File: config.mk
export PLATFORM = ihp-sg13g2
export DESIGN_NAME = read32_stream_arbiter
export DESIGN_NICKNAME = d
export VERILOG_FILES = /design/src/rtl/read32_stream_arbiter.sv
export SDC_FILE = /design/constraint.sdc
export NUM_CORES = 1
export LEC_CHECK = 0
export ABC_AREA = 1
export BUFFER_PORTS_ARGS = -buffer_cell sg13g2_buf_4
export CAP_MARGIN = 20
export CORE_ASPECT_RATIO = 0.75
export CORE_MARGIN = 20
export CORE_UTILIZATION = 54
export CTS_BUF_LIST = sg13g2_buf_8
export CTS_CLUSTER_DIAMETER = 40
export DETAILED_ROUTE_END_ITERATION = 16
export MAX_ROUTING_LAYER = Metal4
export PLACE_DENSITY = 0.79
export SLEW_MARGIN = 25
export SYNTH_ARGS = -nofsm -noshare
export SYNTH_HDL_FRONTEND = slang
export SYNTH_SLANG_ARGS = --single-unit
File: constraint.sdc
create_clock -name bus_clk -period 1.05 [get_ports bus_clk]
set_input_delay 0 -clock bus_clk [delete_from_list [all_inputs] [get_ports bus_clk]]
set_output_delay 0 -clock bus_clk [all_outputs]
set_load 0.01 [all_outputs]
File: src/rtl/read32_stream_arbiter.sv
// Round-robin burst arbiter feeding /dev/xillybus_read_32 from NUM_SRC standard FIFOs.
// Define STREAM_TRAILER_EN to append a {A5, grant, word count} trailer word after every burst.
module read32_stream_arbiter #(
    parameter int NUM_SRC   = 4,
    parameter int MAX_BURST = 64,
    parameter int OUT_DEPTH = 8
) (
    input  logic                   bus_clk,
    input  logic                   bus_rst_n,
    input  logic [NUM_SRC-1:0]     src_enable,
    input  logic [NUM_SRC-1:0]     src_empty,
    output logic [NUM_SRC-1:0]     src_rd_en,
    input  logic [32*NUM_SRC-1:0]  src_data,
    input  logic                   user_r_read_32_rden,
    output logic                   user_r_read_32_empty,
    output logic [31:0]            user_r_read_32_data,
    output logic                   user_r_read_32_eof,
    input  logic                   user_r_read_32_open,
    output logic                   busy
);

    localparam int SW = (NUM_SRC > 1) ? $clog2(NUM_SRC) : 1;
    localparam int AW = $clog2(OUT_DEPTH);
    localparam int CW = AW + 1;
    localparam logic [15:0]   MAX_WC  = 16'(MAX_BURST);
    localparam logic [CW-1:0] DEPTH_C = CW'(OUT_DEPTH);

    typedef enum logic [1:0] {
        S_IDLE,
        S_XFER,
`ifdef STREAM_TRAILER_EN
        S_TRAIL,
`endif
        S_DONE
    } state_t;

    state_t         state;
    logic [SW-1:0]  grant;
    logic [SW-1:0]  rr_ptr;
    logic [15:0]    wc;
    logic           inflight;
    logic [31:0]    mem [OUT_DEPTH];
    logic [AW-1:0]  wr_ptr;
    logic [AW-1:0]  rd_ptr;
    logic [CW-1:0]  count;

    logic [31:0]    src_word [NUM_SRC];
    logic [NUM_SRC-1:0] eligible;
    logic           any_elig;
    logic [SW-1:0]  next_grant;
    logic           src_ok;
    logic           room;
    logic           can_read;
    logic           burst_end;
    logic           wr_en;
    logic [31:0]    wr_data;
    logic           rd_fire;

    assign eligible = src_enable & ~src_empty;

    // NOTE: every always_comb output gets a default before any branch, so no latch can be inferred.
    always_comb begin
        any_elig   = 1'b0;
        next_grant = '0;
        // Walk from the farthest candidate back to rr_ptr so the nearest eligible source wins.
        for (int k = NUM_SRC - 1; k >= 0; k--) begin
            if (eligible[SW'((int'(rr_ptr) + k) % NUM_SRC)]) begin
                any_elig   = 1'b1;
                next_grant = SW'((int'(rr_ptr) + k) % NUM_SRC);
            end
        end
    end

    always_comb begin
        for (int i = 0; i < NUM_SRC; i++) begin
            src_word[i] = src_data[32*i +: 32];
        end
    end

    assign src_ok    = src_enable[grant] && !src_empty[grant] && (wc < MAX_WC);
    assign room      = (count + CW'(inflight)) < DEPTH_C;
    assign burst_end = (state == S_XFER) && !src_ok;

    // NOTE: the read strobe is decoded from registered state and the live empty flag; registering it
    // would act on a stale empty and could read past the end of a source FIFO.
    assign can_read = (state == S_XFER) && user_r_read_32_open && src_ok && room;

    always_comb begin
        src_rd_en = '0;
        if (can_read) src_rd_en[grant] = 1'b1;
    end

`ifdef STREAM_TRAILER_EN
    logic        trl_wr;
    logic [2:0]  grant3;
    assign grant3  = 3'(grant);
    assign trl_wr  = (state == S_TRAIL) && !inflight && (count != DEPTH_C);
    assign wr_en   = inflight || trl_wr;
    assign wr_data = inflight ? src_word[grant] : {8'hA5, 5'b0, grant3, wc};
`else
    assign wr_en   = inflight;
    assign wr_data = src_word[grant];
`endif

    assign rd_fire              = user_r_read_32_rden && (count != '0);
    assign user_r_read_32_empty = (count == '0);
    assign user_r_read_32_eof   = 1'b0;

    // NOTE: the storage array is deliberately not reset; count and the pointers define which entries are valid.
    always_ff @(posedge bus_clk) begin
        if (wr_en) mem[wr_ptr] <= wr_data;
    end

    always_ff @(posedge bus_clk or negedge bus_rst_n) begin
        if (!bus_rst_n) begin
            state               <= S_IDLE;
            grant               <= '0;
            rr_ptr              <= '0;
            wc                  <= '0;
            inflight            <= 1'b0;
            wr_ptr              <= '0;
            rd_ptr              <= '0;
            count               <= '0;
            busy                <= 1'b0;
            user_r_read_32_data <= '0;
        end else if (!user_r_read_32_open) begin
            // Closing the file flushes everything, including a word still on its way from a source.
            state    <= S_IDLE;
            rr_ptr   <= '0;
            inflight <= 1'b0;
            wr_ptr   <= '0;
            rd_ptr   <= '0;
            count    <= '0;
            busy     <= 1'b0;
        end else begin
            inflight <= can_read;
            if (wr_en) wr_ptr <= wr_ptr + AW'(1);
            if (rd_fire) begin
                rd_ptr              <= rd_ptr + AW'(1);
                user_r_read_32_data <= mem[rd_ptr];
            end
            unique case ({wr_en, rd_fire})
                2'b10:   count <= count + CW'(1);
                2'b01:   count <= count - CW'(1);
                default: count <= count;
            endcase

            unique case (state)
                S_IDLE: begin
                    if (any_elig) begin
                        grant <= next_grant;
                        wc    <= '0;
                        busy  <= 1'b1;
                        state <= S_XFER;
                    end
                end
                S_XFER: begin
                    // A full output FIFO only stalls here; the burst ends on source empty/disable or length.
                    if (can_read) begin
                        wc <= wc + 16'd1;
                    end else if (burst_end) begin
`ifdef STREAM_TRAILER_EN
                        state <= S_TRAIL;
`else
                        state <= S_DONE;
`endif
                    end
                end
`ifdef STREAM_TRAILER_EN
                S_TRAIL: begin
                    if (trl_wr) state <= S_DONE;
                end
`endif
                S_DONE: begin
                    rr_ptr <= (grant == SW'(NUM_SRC - 1)) ? '0 : grant + SW'(1);
                    busy   <= 1'b0;
                    state  <= S_IDLE;
                end
                default: state <= S_IDLE;
            endcase
        end
    end

endmodule

==> key figures, run 1 <==
Outcome
  • Outcome: complete, but fails checks
  • Failing checks: setup timing

Layout
  • Ratio of cells with drive above 1 in the final layout: 26.7%
  • Post-route insts no fill: 2443
  • Area Growth Syn to Fin: 37.4%
  • Nets: 2549
  • # diodes: 0

Synth
  • Syn Std Cell Area: 28400 µm²
  • Synth cell types: 35
  • Commonest cells in the synthesized netlist: dfrbpq_1, a21oi_1, inv_1
  • Gate Count Post-Synth: 1692
  • Simple-gate share of the synthesized area: 11.4%
  • Post-synthesis mux area share: 7.73%
  • Seq/Total Area, Yosys: 55.5%
  • Main synth FF type: dfrbpq_1
  • Synthesized area per cell: 16.8 µm²
  • Most frequent cell after synthesis: dfrbpq_1
  • Synth area leader: dfrbpq_1
  • Synth top area share: 55.5%
  • Yosys warns: 1
  • Post-synthesis xor/xnor area fraction: 0.153%
  • Largest family of logic cells by synthesized area: compound AO/OA/AOI/OAI gates
  • Compound-Gate Fraction of Synth Area: 17.5%
  • Seq cells post-synth: 322
  • Leading post-synthesis cells by cell area: dfrbpq_1, a21oi_1, mux2_1, o21ai_1, nor2_1

Clocking
  • Root buffer cell: buf_8
  • Clk pin slew, worst setup/hold paths: 0.03 ns
  • Clock Latency Late Sink: 0.30 ns
  • CTS tree: done
  • H-tree lvl count: 3
  • CTS Sinks: 322
  • CTS max path bufs: 3
  • Num CTS Buffers: 59

STA
  • Final setup viols: 318
  • Tightest Pin Transition: 0.264 ns
  • Max-fanout violation count: 0
  • Skew final: 0.00993 ns
  • Fin. max-slew vios: 0
  • Final period util: 138%
  • Fin worst setup slack: -0.403 ns
  • Slew headroom: 89.5%
  • Fmax achieved: 0.688 GHz
  • Unrepaired setup endpoints after global routing: yes
  • Setup TNS: -77.67 ns
  • Fin. Hold Viols: 0
  • Hold WS: 0.0543 ns
  • Fin crit period: 1.45 ns

Setup path
  • CP top delay family: simple AND/OR/NAND/NOR gates
  • Setup CP Type: register to primary output
  • CP max stage delay: 0.22 ns
  • Critical Path End Type: primary output
  • Crit path arrival time: 1.45 ns
  • Crit-path max FO: 5
  • Worst path buffer plus inverter count: 3
  • CP max-delay cell: nand2b_2
  • Worst setup startpoint: grant[0]
  • CP cell instances: buf_2, nand2_2, buf_1, nor2_2, nor3_2, nand3_1, nand2b_2, nor2b_1, buf_4
  • Reg2reg start: grant[0]
  • CP startpoint kind: register
  • Req. time, crit path: 1.05 ns

Floorplan
  • Die span in x: 305 µm
  • I/O Pins: 179
  • Die Height: 239 µm
  • Site Rows: 51
  • Core ar.: 51000 µm²
  • Die area: 72800 µm²
  • Initial Util: 55.7%
  • Tapcells: 0

Route
  • Avg Vias per Cell: 5.88
  • Final wirelength: 68100 µm
  • DRT antenna net count: 0
  • Drt first pass iters: 4
  • DR WL Metal4: 3150 µm
  • Via count: 14400
  • Uppermost layer routed: Metal4
  • Metal2 wire length: 36500 µm
  • WL/cell: 27.9 µm
  • Routed length on Metal3: 28500 µm
  • DR iter-0 viols: 936
  • Remaining DRCs: 0

Placed design
  • Post-DP HPWL: 50800 µm
  • Setup slack at placement: -0.321 ns
  • GPL Wtd Cong: 0.680
  • Port Buffers: 177
  • Placed Instances: 2320

Global route
  • Initial antenna violation count: 0
  • Vias in the first global route: 14500
  • Largest net degree at the start of global routing: 9
  • Grt ovf: 0
  • Total track usage: 16.2%
  • First-pass GRT wire length: 103000 µm

Pwr
  • Sequential power share: 47.4%
  • P_int: 29.9 mW
  • Combinational Power Share: 31.2%
  • Clk pwr share: 21.3%
  • Psw: 10.7 mW
  • Worst ir drop on vdd: 66.5 mV
  • Leak: 1100 nW
  • Pwr/cell area: 1040 nW/µm²
  • Sw Share: 26.3%

Hold path
  • Hold Crit Class: input pin to register
  • Hold path start: user_r_read_32_rden

Job
  • MaxCap Viol Count: 0
## area by class of cell
class / instances / area [µm²]
flip-flops and latches: 322 / 15800
repair buffers: 517 / 7350
inverters: 203 / 1160
clock inverters: 24 / 198
clock buffers: 71 / 1670
fillers: 1965 / 12000
multi-input cells: 1049 / 11000
tie cells: 257 / 1870
## repair_timing
item | CTS | global route
resized for setup | 123 | 94
setup buffers | 27 | 7
endpoints found under the hold margin | 4 | 0
setup endpoints to repair | 315 | 319
pin swaps | 23 | 20
hold buffers | 4 | 0
## flip-flops by register name, summed over array words and instances, names as in the netlist, 2 cells and up
register / cells
mem: 256
user_r_read_32_data: 32
wc: 16
count: 4
rd_ptr: 3
wr_ptr: 3
grant: 2
rr_ptr: 2
state: 2
## placed cells by master, fill, tap and decap left out, types with 2 or more instances in the layout
cell type and instances:
dfrbpq_1 319, tiehi 256, a21oi_1 238, buf_4 231
inv_1 200, buf_8 163, o21ai_1 158, mux2_1 121
buf_1 119, nor2_2 108, nand2_1 104, a22oi_1 82
nor2_1 73, buf_2 64, nand2_2 39, nand3_1 31
a221oi_1 19, inv_4 13, a21o_1 13, inv_2 12
nor3_1 12, and3_1 11, nand2b_1 9, nor2b_1 8
buf_16 7, a21oi_2 6, nand4_1 5, dlygate4sd3_1 4
dfrbpq_2 3, nor4_2 2, xor2_1 2, inv_8 2
and2_1 2
## power by group through the flow
stage	Clock, mW	Sequential [mW]	Combinational, mW
3_5_place_dp	0	19.4	10.2
4_1_cts	8.64	19.2	11.7
3_3_place_gp	0	19.3	9.90
6_report	8.66	19.2	12.7
5_1_grt	9.10	19.3	13.6
2_1_floorplan	0	19.3	4.59
## layer usage
metal	vias up	global-route usage, %
Metal1	7193	-
Metal2	6702	29.6
Metal3	478	18.1
Metal4	0	0.356
Metal5	-	-
## per-stage QoR
stage	instance area [µm²]	utilization, %	power [mW]
5_1_grt	39000	76.5	42.0
6_report	39000	76.5	40.6
2_1_floorplan	30300	-	23.9
3_3_place_gp	35700	70.0	29.2
3_5_place_dp	35700	70.0	29.5
4_1_cts	38500	75.6	39.6
## path summary, 6_finish.rpt
kind | end | slack, ns | depth (start not counted)
setup / recovery | src_rd_en[1] | -0.40 | 9
max in group asynchronous | wc[0] | 0.34 | 4
hold reg to reg | wc[14] | 0.29 | 2
hold / removal | rd_ptr[0] | 0.05 | 6
setup reg to reg | mem[2][11] | -0.38 | 14
min in group asynchronous | user_r_read_32_data[1] | 0.30 | 2
## cell families (layout without fill, tap and decap cells)
logic type      after synthesis  after routing
buf+inv                     319            815
compound gates              516            516
other cells                   2            257
simple gates                409            409
mux                         121            121
flops                       322            322
xor+xnor                      3              3
## tightest hold or removal path, cell delays in order
cell and delay, ns:
buf_4 0.06, nand2_2 0.04, nor2_2 0.05, buf_8 0.09, nand2_1 0.04, o21ai_1 0.04
No activity file was read; power rests on OpenSTA's default activity.
==> run 2: changes to the inputs <==
CORE_ASPECT_RATIO = 0.5   (was 0.75)
==> key figures, run 2 (synthesis results as in run 1) <==
Layout
  • Commonest non-fill, non-tap cell in the layout: dfrbpq_1
  • # diodes: 0 (unchanged)
  • Final design utilization: 79.2% (+2.6 points)
  • Most frequent cells in the layout: dfrbpq_1, tiehi, buf_4, inv_1, buf_8
  • Nets: 2589 (+1.6%)
  • Number of fill cells in the layout: 1748 (-11%)
  • Max reg flops: 256 (unchanged)
  • Area Growth Syn to Fin: 43.3%
  • Biggest register: mem
  • Design area: 40700 µm² (+4.3%)
  • Biggest regs: mem: 256 flops, user_r_read_32_data: 32 flops, wc: 16 flops
  • Ratio of cells with drive above 1 in the final layout: 33.0% (+6.3 points)

Global route
  • Largest net degree at the start of global routing: 9 (unchanged)
  • Most Crowded Layer GR: Metal2
  • Total track usage: 15.4% (-0.83 points)
  • Grt Metal2 use: 28.1% (-1.5 points)
  • Grt ovf: 0 (unchanged)
  • Initial antenna violation count: 0 (unchanged)
  • Vias in the first global route: 14200 (-2.3%)
  • GR Util Metal4: 0.293% (-0.064 points)
  • First-pass GRT wire length: 98800 µm (-4.1%)
  • Metal3 Use GR: 17.3% (-0.89 points)

Floorplan
  • Core ar.: 51400 µm² (+0.89%)
  • Die span in x: 364 µm (+20%)
  • I/O Pins: 179 (unchanged)
  • Site Rows: 42 (-18%)
  • Tapcells: 0 (unchanged)
  • Die area: 73700 µm² (+1.3%)
  • Die Height: 202 µm (-15%)
  • Initial Util: 55.2% (-0.49 points)

Outcome
  • Outcome: complete, but fails checks
  • Failing checks: setup timing

Pwr
  • Leak: 1090 nW (-1.0%)
  • Worst ir drop on vdd: 26.1 mV (-61%)
  • Pwr/cell area: 1010 nW/µm² (-2.8%)

Route
  • WL/cell: 30.4 µm (+9.1%)
  • Avg Vias per Cell: 6.13 (+4.2%)
  • Final wirelength: 74900 µm (+10%)
  • Drt first pass iters: 5 (+1)
  • DRT antenna net count: 0 (unchanged)
  • DR iter-0 viols: 1138 (+22%)
  • Remaining DRCs: 0 (unchanged)
  • Via count: 15100 (+5.1%)

Setup path
  • CP startpoint kind: register
  • Req. time, crit path: 1.05 ns (about the same)
  • Crit path arrival time: 1.43 ns (-0.02 ns)
  • Setup CP Type: register to primary output
  • Flop2flop setup slack: -0.24 ns (+0.14 ns)
  • Crit-path max FO: 5 (unchanged)
  • Critical Path End Type: primary output

STA
  • Slew headroom: 89.1% (-0.40 points)
  • Fin. Hold Viols: 0 (unchanged)
  • Fin worst setup slack: -0.381 ns (+0.0215 ns)
  • Tightest Pin Transition: 0.274 ns (+0.00992 ns)
  • Fin crit period: 1.43 ns (-0.0215 ns)
  • Unrepaired setup endpoints after global routing: yes
  • Fin. max-slew vios: 0 (unchanged)
  • Skew final: 0.0183 ns (+0.00837 ns)
  • Final period util: 136% (-2.0 points)
  • Fmax achieved: 0.699 GHz (+1.5%)
  • Final setup viols: 312 (-1.9%)
  • Max-fanout violation count: 0 (unchanged)
  • Hold WS: 0.0540 ns (-0.000353 ns)

Placed design
  • Cell Area, Placed: 35900 µm² (+0.57%)
  • Setup slack at placement: -0.205 ns (+0.116 ns)
  • Port Buffers: 177 (unchanged)
  • Post-DP HPWL: 47500 µm (-6.5%)
  • GPL Wtd Cong: 0.593 (-13%)

Clocking
  • CTS tree: done
  • H-tree lvl count: 3 (unchanged)
  • CTS max path bufs: 3 (unchanged)
  • Clock Latency Late Sink: 0.31 ns (about the same)
  • CTS Sinks: 322 (unchanged)
  • Clk pin slew, worst setup/hold paths: 0.03 ns (about the same)
  • Num CTS Buffers: 53 (-10%)
  • Root buffer cell: buf_8

Hold path
  • Hold Crit Class: input pin to register

Job
  • MaxCap Viol Count: 0 (unchanged)
run 2: cell types whose count changed in the layout (fill, tap and decap cells not counted), moves of 21 or more:
cell and change:
buf_16 +26, buf_1 +36, nor2_2 +41, buf_4 -21
a21oi_1 -103, a21oi_2 +103, nor2_1 -41
run 2: worst max-delay path, cell delays in order, from the launching register on:
cell      delay (ns)
dfrbpq_2        0.21
buf_2           0.09
nand2_2         0.06
buf_2           0.09
o21ai_1         0.05
nor3_1          0.09
nand3_1         0.11
nand2b_2        0.19
nor2_2          0.12
buf_4           0.13
run 2: path summary, 6_finish.rpt:
| kind | to | depth (start not counted) | start |
|---|---|---|---|
| worst max-delay path | src_rd_en[3] | 9 | grant[1] |
| worst min-delay path | wr_ptr[1] | 4 | user_r_read_32_open |
| worst max register to register | wc[4] | 10 | grant[1] |
| worst min register to register | user_r_read_32_data[21] | 2 | user_r_read_32_data[21] |
| max in group asynchronous | wc[12] | 4 | bus_rst_n |
| min in group asynchronous | user_r_read_32_data[3] | 2 | bus_rst_n |
run 2: where the power goes:
| group | switching (mW) | internal, mW | total [mW] |
|---|---|---|---|
| registers | 0.558 | 18.8 | 19.3 |
| clock network | 3.37 | 4.19 | 7.56 |
| logic | 7.24 | 7.03 | 14.3 |
| total | 11.2 | 30.0 | 41.1 |
run 2: layout make-up:
type | count | area (µm²) | area share, %
inverter | 203 | 1180 | 2.90
clock inverter | 11 | 81.6 | 0.201
tie | 257 | 1870 | 4.58
multi-input combinational | 1049 | 11800 | 28.9
clock buffer | 59 | 1390 | 3.42
sequential | 322 | 15800 | 38.8
timing repair buffer | 563 | 8650 | 21.2
run 2: timing repair:
action / in CTS / in global routing
hold endpoints to repair: 3 / 0
pin swaps: 24 / 86
hold buffers: 2 / 0
setup buffers: 55 / 31
endpoints found under the setup margin: 315 / 319
gates resized for setup: 157 / 298
run 2: through the flow:
stage | total power [mW] | instances | setup TNS [ns]
floorplan | 23.9 | 1947 | 0
global placement | 29.4 | 2325 | -16.89
detailed placement | 29.6 | 2326 | -28.57
CTS | 38.8 | 2451 | -14.88
global route | 42.5 | 2464 | -44.14
finish | 41.1 | 2464 | -20.95
run 2: routing by layer:
metal | vias up | wire [µm]
Metal5 | - | 0
Metal4 | 0 | 5270
Metal3 | 755 | 29200
Metal2 | 7098 | 40500
Metal1 | 7253 | -
==> run 3: changes to the inputs <==
==> constraint.sdc (replaced) <==
create_clock -name bus_clk -period 1.05 [get_ports bus_clk]
set_input_delay 0 -clock bus_clk [delete_from_list [all_inputs] [get_ports bus_clk]]
set_output_delay 0 -clock bus_clk [all_outputs]
set_load 0.02 [all_outputs]
==> key figures, run 3 (synthesis results as in run 1) <==
Route
  • Final wirelength: 69600 µm (-7.1%)
  • Via count: 14500 (-4.0%)
  • Remaining DRCs: 0 (unchanged)
  • Drt first pass iters: 5 (unchanged)
  • DR iter-0 viols: 962 (-15%)
  • Avg Vias per Cell: 5.90 (-3.7%)
  • WL/cell: 28.3 µm (-6.9%)
  • DRT antenna net count: 0 (unchanged)

Floorplan
  • Initial Util: 55.2% (unchanged)
  • Die span in x: 364 µm (unchanged)
  • Die area: 73700 µm² (unchanged)
  • Die Height: 202 µm (unchanged)
  • I/O Pins: 179 (unchanged)
  • Site Rows: 42 (unchanged)
  • Core ar.: 51400 µm² (unchanged)
  • Tapcells: 0 (unchanged)

Setup path
  • CP startpoint kind: register
  • Crit-path max FO: 5 (unchanged)
  • Flop2flop setup slack: -0.21 ns (+0.03 ns)
  • CP max stage delay: 0.20 ns (about the same)
  • Critical Path End Type: primary output
  • CP max-delay cell: nand2b_2
  • Setup CP Type: register to primary output
  • CP cell instances: inv_1, nand4_1, nor4_2, nand3_1, nand2b_2, nor2_2, buf_8
  • Crit path arrival time: 1.42 ns (about the same)
  • Req. time, crit path: 1.05 ns (about the same)

Layout
  • Biggest register: mem
  • Biggest regs: mem: 256 flops, user_r_read_32_data: 32 flops, wc: 16 flops
  • Post-route insts no fill: 2458 (-0.24%)
  • Area Growth Syn to Fin: 39.3%
  • Final design utilization: 77.0% (-2.2 points)
  • Max reg flops: 256 (unchanged)
  • Ratio of cells with drive above 1 in the final layout: 28.8% (-4.2 points)
  • # diodes: 0 (unchanged)
  • Most frequent cells in the layout: dfrbpq_1, tiehi, a21oi_1, buf_4, inv_1
  • Nets: 2579 (-0.39%)
  • Commonest non-fill, non-tap cell in the layout: dfrbpq_1

Pwr
  • Leak: 1110 nW (+2.1%)
  • Pwr/cell area: 1020 nW/µm² (+0.65%)
  • Pwr Total: 40.3 mW (-2.2%)
  • Worst ir drop on vdd: 16.5 mV (-37%)

Clocking
  • Root buffer cell: buf_8
  • CTS max path bufs: 3 (unchanged)
  • Clock Latency Late Sink: 0.32 ns (about the same)
  • CTS Sinks: 322 (unchanged)
  • Clk pin slew, worst setup/hold paths: 0.03 ns (about the same)
  • Num CTS Buffers: 53 (unchanged)
  • CTS tree: done
  • H-tree lvl count: 3 (unchanged)

STA
  • Final setup viols: 307 (-1.6%)
  • Tightest Pin Transition: 0.276 ns (+0.00227 ns)
  • Fin. max-slew vios: 0 (unchanged)
  • Fmax achieved: 0.706 GHz (+1.1%)
  • Slew headroom: 89.0% (-0.091 points)
  • Skew final: 0.0149 ns (-0.00344 ns)
  • Fin worst setup slack: -0.366 ns (+0.0155 ns)
  • Fin crit period: 1.42 ns (-0.0155 ns)
  • Setup TNS: -35.68 ns (-14.73 ns)
  • Fin. Hold Viols: 0 (unchanged)
  • Max-fanout violation count: 0 (unchanged)
  • Final period util: 135% (-1.5 points)
  • Unrepaired setup endpoints after global routing: yes

Placed design
  • Placed Instances: 2322 (-0.17%)
  • Post-DP HPWL: 47500 µm (about the same)
  • GPL Wtd Cong: 0.589 (-0.59%)
  • Port Buffers: 177 (unchanged)

Global route
  • Initial antenna violation count: 0 (unchanged)
  • Largest net degree at the start of global routing: 9 (unchanged)
  • Total track usage: 16.7% (+1.3 points)
  • First-pass GRT wire length: 107000 µm (+7.8%)
  • Grt ovf: 0 (unchanged)
  • Vias in the first global route: 14800 (+4.5%)

Hold path
  • Hold Crit Class: input pin to register

Job
  • MaxCap Viol Count: 0 (unchanged)

Outcome
  • Outcome: complete, but fails checks
  • Failing checks: setup timing
==> run 3: path summary, 6_finish.rpt <==
check,start,end,cells after the start
max,wc[6],src_rd_en[3],7
min,user_r_read_32_open,busy,6
min reg2reg,user_r_read_32_data[21],user_r_read_32_data[21],2
max reg2reg,grant[0],mem[7][7],11
max in group asynchronous,bus_rst_n,user_r_read_32_data[20],4
min in group asynchronous,bus_rst_n,user_r_read_32_data[3],2
==> run 3: stage by stage <==
stage | area [µm²] | setup WS [ns] | hold slack, ns
6_report | 39600 | -0.366 | 0.0445
5_1_grt | 39600 | -0.525 | 0.0231
4_1_cts | 39400 | -0.374 | 0.0166
3_5_place_dp | 35800 | -0.237 | 0.246
3_3_place_gp | 35800 | -0.154 | 0.245
2_1_floorplan | 30300 | 0.000666 | 0.0970
==> run 3: layer usage <==
| layer | GRT usage [%] | vias up | wire (µm) |
|---|---|---|---|
| Metal2 | 31.2 | 6652 | 37600 |
| Metal5 | - | - | 0 |
| Metal4 | 0.625 | 0 | 3880 |
| Metal3 | 18.0 | 617 | 28200 |
| Metal1 | - | 7237 | - |
==> run 3: repair_timing <==
action,4_1_cts,5_1_grt
gates resized for setup,282,29
endpoints found under the setup margin,313,321
hold endpoints to repair,6,0
hold buffers,2,0
setup buffers,57,7
pin swaps,82,25
==> run 3: area by class of cell <==
class	instances	area [µm²]
Sequential cell	322	15800
Fill cell	1921	11900
Multi-Input combinational cell	1049	11300
Timing Repair Buffer	553	8010
Tie cell	257	1870
Clock buffer	58	1370
Inverter	203	1160
Clock inverter	16	103
==> run 3: power by group <==
group          internal, mW  total [mW]  switching (mW)
registers              18.8        19.3           0.526
logic                  6.47        13.5            7.04
clock network          4.13        7.46            3.33
==> run 3: critical path, delay by kind of cell (launching register included) <==
family,cells,cell delay [ns]
simple gates,5,0.79
flops,1,0.17
buf+inv,2,0.14
